**src/rtl/mem_resp_pkg.sv**
```systemverilog
// Shared types and constants for the sub-word memory responder.
package mem_resp_pkg;

  typedef enum logic [2:0] {
    IDLE  = 3'd0,
    READ  = 3'd1,
    WAIT  = 3'd2,
    WRITE = 3'd3,
    RESP  = 3'd4
  } state_t;

  localparam logic [1:0] SIZE_WORD = 2'b00;
  localparam logic [1:0] SIZE_BYTE = 2'b01;
  localparam logic [1:0] SIZE_HALF = 2'b10;

endpackage

```
**src/rtl/mem_subword_responder_if.sv**
```systemverilog
// Request/response and word-memory bus of the sub-word responder.
// master = CPU side plus memory model, slave = responder.
interface mem_subword_responder_if #(
  parameter int ADDR_W = 32
);
  logic              req_valid;
  logic              req_ready;
  logic              req_wr;
  logic [1:0]        req_size;
  logic              req_unsigned;
  logic [ADDR_W-1:0] req_addr;
  logic [31:0]       req_wdata;
  logic              rsp_valid;
  logic [31:0]       rsp_rdata;
  logic              rsp_err;
  logic [ADDR_W-1:0] mem_addr;
  logic              mem_wr;
  logic [31:0]       mem_wdata;
  logic [31:0]       mem_rdata;

  modport master (
    output req_valid, req_wr, req_size, req_unsigned, req_addr, req_wdata, mem_rdata,
    input  req_ready, rsp_valid, rsp_rdata, rsp_err, mem_addr, mem_wr, mem_wdata
  );

  modport slave (
    input  req_valid, req_wr, req_size, req_unsigned, req_addr, req_wdata, mem_rdata,
    output req_ready, rsp_valid, rsp_rdata, rsp_err, mem_addr, mem_wr, mem_wdata
  );
endinterface

```
**src/rtl/lane_merge.sv**
```systemverilog
// Little-endian lane logic: merges sub-word store data into the captured
// word and extracts/extends load data. Size 11 behaves as a word access.
module lane_merge
  import mem_resp_pkg::*;
(
  input  logic [1:0]  size,
  input  logic [1:0]  addr_lo,
  input  logic        uns,
  input  logic [31:0] old_word,
  input  logic [31:0] new_data,
  output logic [31:0] merged,
  output logic [31:0] load_val
);
  logic [4:0]  byte_pos;
  logic [4:0]  half_pos;
  logic [7:0]  byte_sel;
  logic [15:0] half_sel;

  assign byte_pos = {addr_lo, 3'b000};
  assign half_pos = {addr_lo[1], 4'b0000};

  // Lane select, merge and extension; halfword lane comes from addr[1] only.
  always_comb begin
    merged   = new_data;
    load_val = old_word;
    byte_sel = old_word[byte_pos +: 8];
    half_sel = old_word[half_pos +: 16];
    case (size)
      SIZE_BYTE: begin
        merged                 = old_word;
        merged[byte_pos +: 8]  = new_data[7:0];
        load_val               = {{24{byte_sel[7] & ~uns}}, byte_sel};
      end
      SIZE_HALF: begin
        merged                 = old_word;
        merged[half_pos +: 16] = new_data[15:0];
        load_val               = {{16{half_sel[15] & ~uns}}, half_sel};
      end
      default: ;
    endcase
  end
endmodule

```
**src/rtl/mem_subword_responder.sv**
```systemverilog
// Responder turning byte/half/word CPU accesses into aligned word memory
// transactions (read-modify-write for sub-word stores).
// Optional macro MEM_RESP_ALIGN_CHECK_EN: misaligned or reserved-size
// requests are answered with rsp_err=1 and touch no memory.
module mem_subword_responder
  import mem_resp_pkg::*;
#(
  parameter int ADDR_W = 32
) (
  input logic                    clk,
  input logic                    reset,
  mem_subword_responder_if.slave bus
);
  state_t            state, state_nx;
  logic              wr_q, uns_q, err_q;
  logic [1:0]        size_q;
  logic [ADDR_W-1:0] addr_q;
  logic [31:0]       wdata_q, data_q;
  logic              accept, in_err, is_word;
  logic [31:0]       merged, load_val;

  assign accept  = (state == IDLE) && bus.req_valid;
  assign is_word = (bus.req_size != SIZE_BYTE) && (bus.req_size != SIZE_HALF);

`ifdef MEM_RESP_ALIGN_CHECK_EN
  assign in_err = (bus.req_size == 2'b11)
               || ((bus.req_size == SIZE_HALF) && bus.req_addr[0])
               || ((bus.req_size == SIZE_WORD) && (bus.req_addr[1:0] != 2'b00));
`else
  assign in_err = 1'b0;
`endif

  lane_merge u_lane (
    .size     (size_q),
    .addr_lo  (addr_q[1:0]),
    .uns      (uns_q),
    .old_word (data_q),
    .new_data (wdata_q),
    .merged   (merged),
    .load_val (load_val)
  );

  // State register.
  always_ff @(posedge clk) begin
    if (reset) state <= IDLE;
    else       state <= state_nx;
  end

  // Request latch on acceptance; data register captures memory in WAIT.
  always_ff @(posedge clk) begin
    if (reset) begin
      wr_q    <= 1'b0;
      uns_q   <= 1'b0;
      err_q   <= 1'b0;
      size_q  <= SIZE_WORD;
      addr_q  <= '0;
      wdata_q <= '0;
      data_q  <= '0;
    end else begin
      if (accept) begin
        wr_q    <= bus.req_wr;
        uns_q   <= bus.req_unsigned;
        err_q   <= in_err;
        size_q  <= bus.req_size;
        addr_q  <= bus.req_addr;
        wdata_q <= bus.req_wdata;
      end
      if (state == WAIT) data_q <= bus.mem_rdata;
    end
  end

  // Next state and state-decoded outputs; mem_wr is killed by reset at once.
  always_comb begin
    state_nx      = state;
    bus.req_ready = 1'b0;
    bus.mem_wr    = 1'b0;
    bus.mem_wdata = '0;
    bus.rsp_valid = 1'b0;
    bus.rsp_rdata = '0;
    bus.mem_addr  = {addr_q[ADDR_W-1:2], 2'b00};
    case (state)
      IDLE: begin
        bus.req_ready = 1'b1;
        if (bus.req_valid) begin
          if (in_err)                    state_nx = RESP;
          else if (bus.req_wr && is_word) state_nx = WRITE;
          else                           state_nx = READ;
        end
      end
      READ:  state_nx = WAIT;
      WAIT:  state_nx = wr_q ? WRITE : RESP;
      WRITE: begin
        bus.mem_wr    = ~reset;
        bus.mem_wdata = merged;
        state_nx      = RESP;
      end
      RESP: begin
        bus.rsp_valid = 1'b1;
        if (!wr_q && !err_q) bus.rsp_rdata = load_val;
        state_nx = IDLE;
      end
      default: state_nx = IDLE;
    endcase
  end

`ifdef MEM_RESP_ALIGN_CHECK_EN
  assign bus.rsp_err = (state == RESP) && err_q;
`else
  assign bus.rsp_err = 1'b0;
`endif
endmodule

```
**src/flat_wrapper.sv**
```systemverilog
// flat-port wrapper written by rule: the top's interface ports become plain ports
module mem_subword_responder_flat import mem_resp_pkg::*;
#(
  parameter int ADDR_W = 32
)
  (clk, reset, bus_req_valid, bus_req_wr, bus_req_size, bus_req_unsigned, bus_req_addr, bus_req_wdata, bus_mem_rdata, bus_req_ready, bus_rsp_valid, bus_rsp_rdata, bus_rsp_err, bus_mem_addr, bus_mem_wr, bus_mem_wdata);
  mem_subword_responder_if #(.ADDR_W(ADDR_W)) bus_i ();
  input logic clk;
  input logic reset;
  input wire logic [$bits(bus_i.req_valid)-1:0] bus_req_valid;
  input wire logic [$bits(bus_i.req_wr)-1:0] bus_req_wr;
  input wire logic [$bits(bus_i.req_size)-1:0] bus_req_size;
  input wire logic [$bits(bus_i.req_unsigned)-1:0] bus_req_unsigned;
  input wire logic [$bits(bus_i.req_addr)-1:0] bus_req_addr;
  input wire logic [$bits(bus_i.req_wdata)-1:0] bus_req_wdata;
  input wire logic [$bits(bus_i.mem_rdata)-1:0] bus_mem_rdata;
  output wire logic [$bits(bus_i.req_ready)-1:0] bus_req_ready;
  output wire logic [$bits(bus_i.rsp_valid)-1:0] bus_rsp_valid;
  output wire logic [$bits(bus_i.rsp_rdata)-1:0] bus_rsp_rdata;
  output wire logic [$bits(bus_i.rsp_err)-1:0] bus_rsp_err;
  output wire logic [$bits(bus_i.mem_addr)-1:0] bus_mem_addr;
  output wire logic [$bits(bus_i.mem_wr)-1:0] bus_mem_wr;
  output wire logic [$bits(bus_i.mem_wdata)-1:0] bus_mem_wdata;
  assign bus_i.req_valid = bus_req_valid;
  assign bus_i.req_wr = bus_req_wr;
  assign bus_i.req_size = bus_req_size;
  assign bus_i.req_unsigned = bus_req_unsigned;
  assign bus_i.req_addr = bus_req_addr;
  assign bus_i.req_wdata = bus_req_wdata;
  assign bus_i.mem_rdata = bus_mem_rdata;
  assign bus_req_ready = bus_i.req_ready;
  assign bus_rsp_valid = bus_i.rsp_valid;
  assign bus_rsp_rdata = bus_i.rsp_rdata;
  assign bus_rsp_err = bus_i.rsp_err;
  assign bus_mem_addr = bus_i.mem_addr;
  assign bus_mem_wr = bus_i.mem_wr;
  assign bus_mem_wdata = bus_i.mem_wdata;
  mem_subword_responder #(.ADDR_W(ADDR_W)) u_core (.clk(clk), .reset(reset), .bus(bus_i));
endmodule
```
**config.mk**
```make
export PLATFORM = asap7
export DESIGN_NAME = mem_subword_responder_flat
export DESIGN_NICKNAME = d
export VERILOG_FILES = /design/src/rtl/mem_resp_pkg.sv /design/src/rtl/mem_subword_responder_if.sv /design/src/rtl/lane_merge.sv /design/src/rtl/mem_subword_responder.sv /design/src/flat_wrapper.sv
export SDC_FILE = /design/constraint.sdc
export NUM_CORES = 1
export LEC_CHECK = 0
export ABC_AREA = 1
export BUFFER_PORTS_ARGS = -buffer_cell BUFx2_ASAP7_75t_R
export CAP_MARGIN = 20
export CORE_ASPECT_RATIO = 1.1
export CORE_MARGIN = 1.5
export CORE_UTILIZATION = 51
export CORNER = TC
export DETAILED_ROUTE_END_ITERATION = 10
export HOLD_SLACK_MARGIN = 12.0
export MAX_ROUTING_LAYER = M5
export PLACE_DENSITY = 0.79
export SYNTH_ARGS = -nofsm -noshare
export SYNTH_HDL_FRONTEND = slang
export SYNTH_HIERARCHICAL = 1
export SYNTH_MINIMUM_KEEP_SIZE = 0
export SYNTH_SLANG_ARGS = --single-unit
export TNS_END_PERCENT = 5
```
**constraint.sdc**
```tcl
# times in ps, capacitances in fF
create_clock -name clk -period 310 [get_ports clk]
set_clock_uncertainty 5 [all_clocks]
set_input_delay 46.5 -clock clk [delete_from_list [all_inputs] [get_ports clk]]
set_output_delay 46.5 -clock clk [all_outputs]
set_load 1 [all_outputs]
```
Yosys cells after proc, flatten, opt, wreduce, memory -nomap -nowiden
Cells that the tools add are included.
{ "classes": {"n_addsub": 2, "n_eq_ne": 9, "n_shift": 6, "mux": 14, "bitwise_logic": 4, "n_reduce_logical": 4} }
{ "ops": {"columns": ["cell", "n"], "rows": [
  ["one-hot mux 32 bit (2 select lines)", 2],
  ["2-to-1 mux 32 bit", 3],
  ["bitwise mux 32 bit", 2],
  ["variable shift 16 x 7 -> 32 bit, first input constant", 1],
  ["variable shift 8 x 7 -> 32 bit, first input constant", 1],
  ["variable part select 16 x 7 -> 32 bit", 1],
  ["variable part select 32 x 6 -> 16 bit", 1],
  ["variable part select 32 x 6 -> 8 bit", 1],
  ["variable part select 8 x 7 -> 32 bit", 1],
  ["negator 5 -> 7 bit", 2],
  ["one-hot mux 3 bit (4 select lines)", 1],
  ["== test 3 x 2 -> 1 bit, second input constant", 2],
  ["2-to-1 mux 3 bit", 2],
  ["!= test 2 bit, second input constant", 2],
  ["== test 3 x 1 -> 1 bit, second input constant", 1],
  ["== test 3 bit, second input constant", 1],
  ["logical AND 1 bit", 3],
  ["logical NOT 3 bit", 1],
  ["2-to-1 mux 1 bit", 3],
  ["bitwise AND 1 bit", 2],
  ["== test 2 x 1 -> 1 bit, second input constant", 1],
  ["== test 2 bit, second input constant", 1],
  ["2-to-1 mux 2 bit", 1],
  ["!= test 2 x 1 -> 1 bit, second input constant", 1],
  ["inverter 1 bit", 2]
]} }
{ "word_totals": {"regBits": 103, "input_bits": 103, "out_inout_bits": 100, "wordCells": 46} }

Longest topological paths before layout
Gate-level depths: netlist (run 1).
{ "depth": {"ltp_word": 6, "mapped_depth": 10, "ltp_nobuf": 8} }

Hierarchy
Netlist (run 1), hierarchy kept.
{ "by_module_without_submodules": {"columns": ["module", "n_inst", "cells_per_inst", "area_each_um2", "seq_area_each_um2"], "rows": [
  ["mem_subword_responder", 1, 695, 86.416, 30.035],
  ["lane_merge", 1, 324, 32.353, 0.000]
]} }

Least setup slack after synthesis (run 1)
Ideal clock, no wire load.
{ "synth_path": {"kind": "register to output", "start": "register u_core.size_q[1]", "end": "output bus_rsp_rdata[15]", "arrival_time_ps": 255.3, "t_required_ps": 258.5, "setup_slack_ps": 3.2, "path_stages_with_launch": 9, "n_path_buf": 1, "path_cell_list": "DFFHQNx1 -> INVx1 -> INVx1 -> NOR2x1 -> NOR2x2 -> BUFx6f -> AOI21x1 -> OAI21x1 -> AND3x1"} }
{ "synth_between": {"elab_chain_cells": 4, "elab_cells_between_ends": 5} }
{ "synth_rtl": {"columns": ["element", "line", "rtl"], "rows": [
  ["from (decl)", "mem_subword_responder.sv:16", "logic [1:0] size_q;"],
  ["from (signal assigned)", "mem_subword_responder.sv:64", "size_q <= bus.req_size;"],
  ["== test 2 bit or == test 2 x 1 -> 1 bit (tied branches)", "lane_merge.sv:28", "case (size)"],
  ["one-hot mux 32 bit (2 select lines) *", "lane_merge.sv:28", null],
  ["named net u_core.load_val[15]", "mem_subword_responder.sv:20", "logic [31:0] merged, load_val;"],
  ["2-to-1 mux 32 bit *", "mem_subword_responder.sv:99", "if (!wr_q && !err_q) bus.rsp_rdata = load_val;"],
  ["2-to-1 mux 32 bit *", "mem_subword_responder.sv:81", "case (state)"],
  ["to (decl)", "flat_wrapper.sv:19", "output wire logic [$bits(bus_i.rsp_rdata)-1:0] bus_rsp_rdata;"]
]} }
Mark *: on every way through the listed nets, which the timed path passes. The rest lies on a longest branch.

Worst setup path after layout (run 1)
{ "layout_path": {"start": "register u_core.addr_q[1]", "end": "output bus_mem_wdata[2]"} }
{ "layout_between": {"elab_chain_cells": 5, "elab_cells_between_ends": 10} }
{ "layout_rtl": {"columns": ["element", "line", "rtl"], "rows": [
  ["from (decl)", "mem_subword_responder.sv:17", "logic [ADDR_W-1:0] addr_q;"],
  ["from (signal assigned)", "mem_subword_responder.sv:65", "addr_q <= bus.req_addr;"],
  ["negator 5 -> 7 bit, on equally long branches", "lane_merge.sv:36, lane_merge.sv:31", null],
  ["variable part select 16 x 7 -> 32 bit, or another cell as far along", "lane_merge.sv:36", "merged[half_pos +: 16] = new_data[15:0];"],
  ["bitwise mux 32 bit, on equally long branches", "lane_merge.sv:36, lane_merge.sv:31", null],
  ["one-hot mux 32 bit (2 select lines) *", "lane_merge.sv:28", null],
  ["named net u_core.merged[2]", "mem_subword_responder.sv:20", null],
  ["2-to-1 mux 32 bit *", "mem_subword_responder.sv:81", null],
  ["to (decl)", "flat_wrapper.sv:23", "output wire logic [$bits(bus_i.mem_wdata)-1:0] bus_mem_wdata;"]
]} }
Marks and branches as above.

==> results of run 1 <==
## kinds of logic after synthesis
family          count (synthesis)  share of synthesized area [%]
simple gates                  336                           30.4
compound gates                319                           30.4
buf+inv                       259                           13.8
flops                         103                           25.3
xor+xnor                        1                          0.135
other cells                     1                         0.0368
## final cells by class
class | instances | share of cell area, %
Inverter | 128 | 3.89
Clock inverter | 3 | 0.165
Tap cell | 116 | 2.25
Clock buffer | 13 | 1.16
Multi-Input combinational cell | 656 | 48.4
Timing Repair Buffer | 444 | 24.1
Tie cell | 3 | 0.0871
Sequential cell | 103 | 20.0
## worst min-delay path: stages
cell and delay, ps:
BUFx2 15, BUFx2 18, NAND3x1 15, AOI21x1 11
## sequential cells by signal, indices dropped and copies added, names as in the netlist
signal	count
u_core/addr_q	32
u_core/size_q	2
u_core/state	3
u_core/uns_q	1
u_core/wdata_q	32
u_core/data_q	32
u_core/wr_q	1
## power by group through the flow
stage          registers, mW  clock network (mW)  logic [mW]
6_report               0.463               0.249       0.566
5_1_grt                0.464               0.259       0.586
4_1_cts                0.462               0.250       0.552
3_5_place_dp           0.479                   0       0.509
3_3_place_gp           0.479                   0       0.504
2_1_floorplan          0.477                   0       0.424
## per-stage QoR
step	instance area [µm²]	setup slack (ps)	hold WS (ps)	power [mW]	util (%)
2_1_floorplan	119	3.21	50.8	0.901	-
3_5_place_dp	134	-5.27	57.9	0.988	58.9
4_1_cts	149	-68.6	12.0	1.26	65.4
3_3_place_gp	134	-2.48	57.3	0.983	58.9
5_1_grt	151	-83.5	11.5	1.31	66.2
6_report	151	-70.8	13.2	1.28	66.2
## path summary, 6_finish.rpt
path | from | endpoint | slack, ps
setup / recovery | u_core/addr_q[1] | bus_mem_wdata[2] | -71
hold reg to reg | u_core/addr_q[12] | u_core/addr_q[12] | 57
hold / removal | bus_req_wdata[20] | u_core/wdata_q[20] | 13
setup reg to reg | u_core/state[0] | u_core/addr_q[19] | 12
## cell usage in the layout (no fill, tap or decap), types with 10 or more instances in the layout
cell type / synthesis / final
BUFx3: 20 / 84
NAND2x1: 123 / 120
BUFx6f: 6 / 31
OR3x1: 22 / 22
BUFx2: 97 / 324
AND3x1: 79 / 79
OA21x2: 12 / 12
NAND3x1: 87 / 87
INVx1: 123 / 117
OAI21x1: 106 / 106
AO21x1: 50 / 50
BUFx4: 0 / 10
NOR2x1: 16 / 10
DFFHQNx1: 103 / 101
AOI21x1: 132 / 132
AOI22x1: 16 / 16
## per-layer routing
| metal | wire length (µm) | up-vias | global-route usage, % |
|---|---|---|---|
| M1 | - | 3975 | - |
| M2 | 1110 | 5373 | 23.8 |
| M3 | 1620 | 659 | 23.3 |
| M4 | 314 | 146 | 3.43 |
| M5 | 175 | 0 | 4.02 |
| M6 | 0 | 0 | - |
| M7 | 0 | - | - |
## repair_timing
item,CTS,global route
pin swaps,10,11
cloned,5,0
resized for setup,39,31
hold buffers,142,15
hold endpoints to repair,100,14
setup buffers,9,3
endpoints found under the setup margin,66,67
==> impl_metrics.env, run 1 <==
export IMPL_p_leak_nw=145
export IMPL_worst_setup_path_type="reg -> out"
export IMPL_maxCapViolCount=0
export IMPL_via_per_inst=6.93
export IMPL_status="finished with violations"
export IMPL_regArea_um2=30.1
export IMPL_final_nets=1448
export IMPL_synth_seq_area_share_pct=25.3
export IMPL_yosys_warnings=34
export IMPL_start_kind="flop"
export IMPL_synth_area_leaders="DFFHQNx1 (25%), AOI21x1 (13%), NAND3x1 (12%), OAI21x1 (10%), NAND2x1 (9.1%)"
export IMPL_area_growth_pct=26.9
export IMPL_synth_area_um2=119
export IMPL_cts_max_level=3
export IMPL_slowest_delay_ps=57
export IMPL_avgSynthCellArea_um2=0.117
export IMPL_slowest_stage="DFFHQNx1"
export IMPL_ys_types=27
export IMPL_fill_cells=1116
export IMPL_hold_depth=4
export IMPL_antenna_cells=0
export IMPL_rsz0062_at_grt="yes"
export IMPL_dpl_cell_count=1276
export IMPL_yosys_cell_count_top_type="AOI21x1"
export IMPL_drv_slew=0
export IMPL_drtIter0Drc=178
export IMPL_post_route_drc_count=0
export IMPL_wl_per_cell_um=2.20
export IMPL_worst_slew_pin_slew_ps=181
export IMPL_grt_pass1_vias=9469
export IMPL_timing_final_crit_share_pct=123
export IMPL_required_ps=259
export IMPL_swShare_pct=40.1
export IMPL_crit_path_end_kind="output port"
export IMPL_setup_viol=66
export IMPL_drt_total_wl_mm=3.22
export IMPL_hold_viol_final=0
export IMPL_layout_drive_gt1_share_pct=37.5
export IMPL_cp_arrival_ps=329
export IMPL_synth_common_cells="AOI21x1 (132), INVx1 (123), NAND2x1 (123), OAI21x1 (106), DFFHQNx1 (103)"
export IMPL_hpwlAfterDp_mm=2.32
export IMPL_synthFlopType="DFFHQNx1"
export IMPL_fmax_mhz=2630
export IMPL_slew_headroom_pct=43.5
export IMPL_clk_path_buf_depth=2
export IMPL_path_clk_slew_ps=33
export IMPL_layout_setup_ws_ps=-70.8
export IMPL_die_w_um=17.6
export IMPL_cts_sinks=103
export IMPL_synth_largest_area_cell="DFFHQNx1"
export IMPL_gp_congestion=0.683
export IMPL_portBuffers=199
export IMPL_async_reset_ff_share_pct=0
export IMPL_die_area_um2=334
export IMPL_clock_power_share_pct=19.5
export IMPL_p_int_mw=0.765
export IMPL_fin_crit_ps=381
export IMPL_worstPathCellList="INVx2 > BUFx6f > NOR2x2 > NOR2x1 > NOR2x1 > BUFx6f > NAND2x1 > OA21x2 > AND3x1 > BUFx3"
export IMPL_grt_usage_pct=14.6
export IMPL_seq_power_share_pct=36.2
export IMPL_cts_tree="done"
export IMPL_grt_pass1_wl_mm=4.81
export IMPL_syn_inst=1019
export IMPL_worstPathMaxFanout=7
export IMPL_vias=10153
export IMPL_die_h_um=19.0
export IMPL_insertion_delay_ps=67
export IMPL_io_pins=203
export IMPL_stdcell_count=1466
export IMPL_ir_drop_v=0.00315
export IMPL_cp_num_buf_inv=4
export IMPL_cts_made_buffers=9
export IMPL_cp_depth=10
export IMPL_reg2reg_depth=6
export IMPL_root_buffer="BUFx4"
export IMPL_row_count=58
export IMPL_core_um2=227
export IMPL_grt_max_degree=69
export IMPL_tns_ps=-4148
export IMPL_initial_utilization_pct=52.2
export IMPL_power_density_nw_per_um2=8480
export IMPL_drt_pass1_iterations=4
export IMPL_yosysTopAreaCellShare_pct=25.3
export IMPL_crit_family="buffers and inverters"
export IMPL_comb_power_share_pct=44.3
export IMPL_power_switching_mw=0.513
export IMPL_grt_ovfl_total=0
export IMPL_postRouteAntennaNets=0
export IMPL_multi_input_area_um2=72.9
export IMPL_hold_path_class="in -> reg"
export IMPL_violations="setup timing"
export IMPL_synth_seq_cells=103
(Power assumes the default switching activity.)
==> inputs of run 2 (changes only) <==
--- a/config.mk
+++ b/config.mk
@@ -5,12 +5,11 @@
 export SDC_FILE = /design/constraint.sdc
 export NUM_CORES = 1
 export LEC_CHECK = 0
-export ABC_AREA = 1
 export BUFFER_PORTS_ARGS = -buffer_cell BUFx2_ASAP7_75t_R
 export CAP_MARGIN = 20
 export CORE_ASPECT_RATIO = 1.1
 export CORE_MARGIN = 1.5
-export CORE_UTILIZATION = 51
+export CORE_UTILIZATION = 49
 export CORNER = TC
 export DETAILED_ROUTE_END_ITERATION = 10
 export HOLD_SLACK_MARGIN = 12.0
==> impl_metrics.env, run 2 <==
export IMPL_yosysTopAreaCellShare_pct=31.1
export IMPL_synth_largest_area_cell="DFFHQNx1"
export IMPL_root_buffer="BUFx4"
export IMPL_fin_crit_ps=383
export IMPL_reg_top3="u_core/addr_q: 32 flops, u_core/data_q: 32 flops, u_core/wdata_q: 32 flops"
export IMPL_clk_path_buf_depth=2
export IMPL_die_w_um=16.4
export IMPL_worstPathCellList="INVx2 > BUFx6f > AND2x4 > AO211x2 > AND3x4 > AO221x2 > AND2x2 > BUFx3"
export IMPL_drt_pass1_iterations=4
export IMPL_grt_busiest_layer="M2"
export IMPL_wl_per_cell_um=2.28
export IMPL_grt_m2_usage_pct=22.7
export IMPL_slowest_delay_ps=59
export IMPL_rsz0062_at_grt="yes"
export IMPL_drv_slew=0
export IMPL_worst_setup_path_type="reg -> out"
export IMPL_wl_m4_um=306
export IMPL_holdWs_ps=15.6
export IMPL_yosys_cell_count_top_type="INVx1"
export IMPL_area_growth_pct=24.1
export IMPL_yosys_warnings=34
export IMPL_via_per_inst=7.12
export IMPL_insertion_delay_ps=68
export IMPL_drt_total_wl_mm=2.70
export IMPL_cts_max_level=3
export IMPL_tns_ps=-4432
export IMPL_ir_drop_v=0.00318
export IMPL_async_reset_ff_share_pct=0
export IMPL_start_kind="flop"
export IMPL_power_density_nw_per_um2=9120
export IMPL_io_pins=203
export IMPL_worstPathMaxFanout=17
export IMPL_status="finished with violations"
export IMPL_final_cell_area_um2=120
export IMPL_required_ps=259
export IMPL_violations="setup timing"
export IMPL_vias=8407
export IMPL_die_area_um2=290
export IMPL_rr_endpoint="u_core/data_q[23]"
export IMPL_grt_usage_pct=13.9
export IMPL_slew_headroom_pct=64.6
export IMPL_grt_pass1_wl_mm=3.99
export IMPL_final_nets=1170
export IMPL_fmax_mhz=2610
export IMPL_grt_use_m4_pct=3.86
export IMPL_crit_path_end_kind="output port"
export IMPL_layout_drive_gt1_share_pct=64.9
export IMPL_synth_seq_area_share_pct=31.1
export IMPL_grt_ovfl_total=0
export IMPL_cp_arrival_ps=332
export IMPL_synth_area_um2=96.5
export IMPL_path_clk_slew_ps=33
export IMPL_layout_commonest_cell="BUFx2"
export IMPL_m2Wirelength_um=950
export IMPL_antenna_cells=0
export IMPL_initial_utilization_pct=49.6
export IMPL_r2r_start="u_core/state[1]"
export IMPL_maxCapViolCount=0
export IMPL_crit_end="bus_rsp_rdata[28]"
export IMPL_r2r_slack_ps=48
export IMPL_placed_cell_area_um2=109
export IMPL_hold_viol_final=0
export IMPL_avgSynthCellArea_um2=0.118
export IMPL_grt_max_degree=46
export IMPL_layout_setup_ws_ps=-73.3
export IMPL_synth_area_leaders="DFFHQNx1 (31%), OA211x2 (12%), AND2x2 (9.2%), BUFx2 (6.0%), AO21x1 (5.7%)"
export IMPL_gp_congestion=0.673
export IMPL_ys_types=36
export IMPL_reg2reg_depth=4
export IMPL_syn_inst=816
export IMPL_finish_utilization_pct=61.6
export IMPL_postRouteAntennaNets=0
export IMPL_worst_slew_pin_slew_ps=113
export IMPL_synth_common_cells="INVx1 (108), DFFHQNx1 (103), AND2x2 (102), OA211x2 (102), BUFx2 (80)"
export IMPL_hpwlAfterDp_mm=1.98
export IMPL_cts_made_buffers=9
export IMPL_cts_tree="done"
export IMPL_timing_final_crit_share_pct=124
export IMPL_slowest_stage="DFFHQNx1"
export IMPL_drtIter0Drc=316
export IMPL_most_common_layout_cells="BUFx2 (261), OA211x2 (102), INVx1 (101), DFFHQNx1 (101), AND2x2 (100)"
export IMPL_row_count=54
export IMPL_core_um2=194
export IMPL_synth_seq_cells=103
export IMPL_hold_path_class="in -> reg"
export IMPL_use_m3_pct=21.5
export IMPL_timing_critical_path_from="u_core/addr_q[1]"
export IMPL_die_h_um=17.7
export IMPL_setup_viol=65
export IMPL_grt_pass1_vias=7568
export IMPL_p_leak_nw=124
export IMPL_portBuffers=199
export IMPL_cts_sinks=103
export IMPL_route_m3_wl_mm=1.30
export IMPL_post_route_drc_count=0
export IMPL_synthFlopType="DFFHQNx1"
-- run 2: cells by family after synthesis --
kind of cell              after synthesis  synth area share, %
and+or+nand+nor                       255                 24.0
AOI/OAI and AO/OA                     241                 29.8
buffers and inverters                 214                 14.7
DFF                                   103                 31.1
xor gates and xnor gates                2                0.332
other                                   1               0.0453
-- run 2: critical path: cells and delay by family, from the launching register on --
kind | cells | cell delay, ps
AND/OR/NAND/NOR | 3 | 75
AO/OA/AOI/OAI | 2 | 63
flip-flops | 1 | 59
buffers and inverters | 3 | 62
-- run 2: per-stage QoR --
stage | cells | worst slack, ps | total power [mW]
2_1_floorplan | 818 | 16.2 | 0.799
3_3_place_gp | 1062 | -0.429 | 0.850
3_5_place_dp | 1062 | -3.18 | 0.852
4_1_cts | 1149 | -72.6 | 1.08
5_1_grt | 1180 | -82.8 | 1.12
6_report | 1180 | -73.3 | 1.09
-- run 2: worst min path at each step --
stage | cells after the start | start | slack, ps | end
finish | 4 | reset | 16 | u_core/addr_q[15]
global route | 3 | bus_req_wdata[13] | 12 | u_core/wdata_q[13]
CTS | 3 | bus_req_wdata[18] | 13 | u_core/wdata_q[18]
detailed placement | 2 | reset | 59 | u_core/state[0]
global placement | 2 | reset | 59 | u_core/state[0]
floorplan | 1 | reset | 36 | u_core/state[0]
-- run 2: layout make-up --
class | instances | area, µm²
Fill cell | 976 | 74.6
Multi-Input combinational cell | 499 | 52.6
Sequential cell | 103 | 30.1
Timing Repair Buffer | 341 | 27.0
Inverter | 110 | 4.97
Tap cell | 108 | 3.15
Clock inverter | 7 | 1.01
Clock buffer | 9 | 0.919
Tie cell | 3 | 0.131
-- run 2: where the power goes --
group | total [mW] | leakage [nW] | switching [mW] | internal (mW)
Sequential | 0.463 | 23.3 | 0.0132 | 0.450
Clock | 0.226 | 2.09 | 0.157 | 0.0693
Combinational | 0.404 | 98.5 | 0.188 | 0.216
Total | 1.09 | 124 | 0.358 | 0.735
-- run 2: per-layer routing --
metal / share of wire [%] / up-vias
M1: - / 3299
M7: 0 / -
M4: 11 / 129
M3: 48 / 697
M6: 0 / 0
M2: 35 / 4282
M5: 5.1 / 0
-- run 2: timing repair --
| action | CTS | global route |
|---|---|---|
| setup buffers | 0 | 3 |
| hold buffers | 71 | 27 |
| pin swaps | 15 | 8 |
| gates resized for setup | 37 | 14 |
| endpoints found under the setup margin | 65 | 65 |
| cloned | 0 | 1 |
| hold endpoints to repair | 70 | 27 |
==> inputs of run 3 (changes only) <==
--- a/config.mk
+++ b/config.mk
@@ -9,12 +9,13 @@
 export CAP_MARGIN = 20
 export CORE_ASPECT_RATIO = 1.1
 export CORE_MARGIN = 1.5
-export CORE_UTILIZATION = 49
+export CORE_UTILIZATION = 50
 export CORNER = TC
+export CTS_BUF_LIST = BUFx4_ASAP7_75t_R BUFx8_ASAP7_75t_R
 export DETAILED_ROUTE_END_ITERATION = 10
 export HOLD_SLACK_MARGIN = 12.0
 export MAX_ROUTING_LAYER = M5
-export PLACE_DENSITY = 0.79
+export PLACE_DENSITY = 0.8
 export SYNTH_ARGS = -nofsm -noshare
 export SYNTH_HDL_FRONTEND = slang
 export SYNTH_HIERARCHICAL = 1
==> impl_metrics.env, run 3 (synthesis results as in run 2) <==
export IMPL_timing_final_crit_share_pct=121
export IMPL_cts_sinks=103
export IMPL_hpwlAfterDp_mm=2.00
export IMPL_violations="setup timing"
export IMPL_core_um2=189
export IMPL_reg_top3="u_core/addr_q: 32 flops, u_core/data_q: 32 flops, u_core/wdata_q: 32 flops"
export IMPL_final_nets=1145
export IMPL_post_route_drc_count=0
export IMPL_layout_drive_gt1_share_pct=64.5
export IMPL_grt_usage_pct=14.5
export IMPL_hold_viol_final=0
export IMPL_power_density_nw_per_um2=9250
export IMPL_grt_pass1_wl_mm=4.04
export IMPL_holdCritStartpoint="bus_req_wdata[21]"
export IMPL_initial_utilization_pct=51.0
export IMPL_slew_headroom_pct=73.3
export IMPL_maxCapViolCount=0
export IMPL_gp_congestion=0.641
export IMPL_postRouteAntennaNets=0
export IMPL_fill_cells=966
export IMPL_worstPathMaxFanout=8
export IMPL_required_ps=259
export IMPL_tns_ps=-4025
export IMPL_crit_path_end_kind="output port"
export IMPL_drv_slew=0
export IMPL_io_pins=203
export IMPL_layout_setup_ws_ps=-65.8
export IMPL_start_kind="flop"
export IMPL_drtIter0Drc=318
export IMPL_ir_drop_v=0.00336
export IMPL_die_area_um2=286
export IMPL_via_per_inst=7.25
export IMPL_grt_ovfl_total=0
export IMPL_fin_crit_ps=376
export IMPL_die_w_um=16.2
export IMPL_area_growth_pct=22.3
export IMPL_fmax_mhz=2660
export IMPL_wl_per_cell_um=2.35
export IMPL_cp_arrival_ps=324
export IMPL_row_count=53
export IMPL_clk_path_buf_depth=2
export IMPL_reg2reg_depth=4
export IMPL_drt_total_wl_mm=2.72
export IMPL_layout_commonest_cell="BUFx2"
export IMPL_insertion_delay_ps=67
export IMPL_placed_cell_area_um2=109
export IMPL_final_cell_area_um2=118
export IMPL_rr_endpoint="u_core/data_q[26]"
export IMPL_cts_made_buffers=9
export IMPL_most_common_layout_cells="BUFx2 (239), OA211x2 (102), INVx1 (101), DFFHQNx1 (101), AND2x2 (100)"
export IMPL_r2r_start="u_core/state[1]"
export IMPL_die_h_um=17.6
export IMPL_rsz0062_at_grt="yes"
export IMPL_hold_depth=3
export IMPL_cts_max_level=3
export IMPL_worst_setup_path_type="reg -> out"
export IMPL_root_buffer="BUFx4"
export IMPL_cts_tree="done"
export IMPL_portBuffers=199
export IMPL_drt_pass1_iterations=6
export IMPL_holdPathEnd="u_core/wdata_q[21]"
export IMPL_path_clk_slew_ps=34
export IMPL_setup_viol=65
export IMPL_hold_path_class="in -> reg"
export IMPL_r2r_slack_ps=45
export IMPL_post_cts_repair_setup_buffers=0
export IMPL_place_ws_ps=-6.90
export IMPL_finish_utilization_pct=62.4
export IMPL_status="finished with violations"
export IMPL_grt_pass1_vias=7678
export IMPL_p_leak_nw=123
export IMPL_worst_slew_pin_slew_ps=85.4
export IMPL_grt_max_degree=39
export IMPL_vias=8362
export IMPL_antenna_cells=0
-- run 3: cell types whose count changed in the layout (fill, tap and decap cells not counted), moves of 2 or more --
cell    delta
AND3x1     -3
AND3x2     +3
BUFx2     -22
BUFx3      -7
BUFx6f     +4
BUFx8      +2
INVx4      +2
-- run 3: layer usage --
| layer | global-route usage, % | vias up | part of all wire, % | routed length, µm |
|---|---|---|---|---|
| M2 | 23.4 | 4251 | 34 | 933 |
| M3 | 22.5 | 731 | 48 | 1290 |
| M1 | - | 3248 | - | - |
| M6 | - | 0 | 0 | 0 |
| M4 | 4.25 | 132 | 13 | 340 |
| M5 | 4.01 | 0 | 5.4 | 147 |
| M7 | - | - | 0 | 0 |
-- run 3: metrics by stage --
step / hold slack [ps] / instances / power [mW]
after global routing: 12.2 / 1153 / 1.12
after detailed placement: 59.4 / 1060 / 0.852
after global placement: 58.9 / 1060 / 0.849
after CTS: 14.9 / 1151 / 1.09
after floorplan: 36.2 / 818 / 0.799
final: 16.0 / 1153 / 1.09
-- run 3: what timing repair did --
action	4_1_cts	5_1_grt
hold buffers	71	2
cloned	4	0
gates resized for setup	59	7
hold endpoints to repair	70	2
endpoints found under the setup margin	65	65
pin swaps	19	9
-- run 3: critical path, cell delays in order (launching register included) --
cell,delay (ps)
DFFHQNx1,69
INVx2,22
INVx4,18
AO211x2,34
AND4x2,48
AO221x1,27
AND2x2,21
BUFx3,17
-- run 3: power breakdown --
| group | internal, mW | switching [mW] |
|---|---|---|
| Clock | 0.0840 | 0.143 |
| Sequential | 0.450 | 0.0140 |
| Combinational | 0.213 | 0.188 |
-- run 3: worst max-delay path by stage --
stage / slack (ps) / startpoint / endpoint / cells past startpoint
floorplan: 16 / u_core/addr_q[1] / bus_mem_wdata[10] / 7
global placement: -4 / u_core/addr_q[1] / bus_rsp_rdata[22] / 7
detailed placement: -7 / u_core/addr_q[1] / bus_rsp_rdata[30] / 7
CTS: -66 / u_core/addr_q[1] / bus_rsp_rdata[5] / 7
global route: -77 / u_core/addr_q[1] / bus_rsp_rdata[11] / 7
finish: -66 / u_core/addr_q[1] / bus_rsp_rdata[12] / 7
-- run 3: area by class of cell --
class,instances,area [µm²],area share (%)
clock buffer,11,1.27,1.07
clock inverter,5,0.496,0.420
inverter,110,5.02,4.25
multi-input combinational,498,52.5,44.5
sequential,103,30.1,25.5
tap,106,3.09,2.62
tie,3,0.131,0.111
timing repair buffer,316,25.4,21.5
timing repair inverter,1,0.0583,0.0494
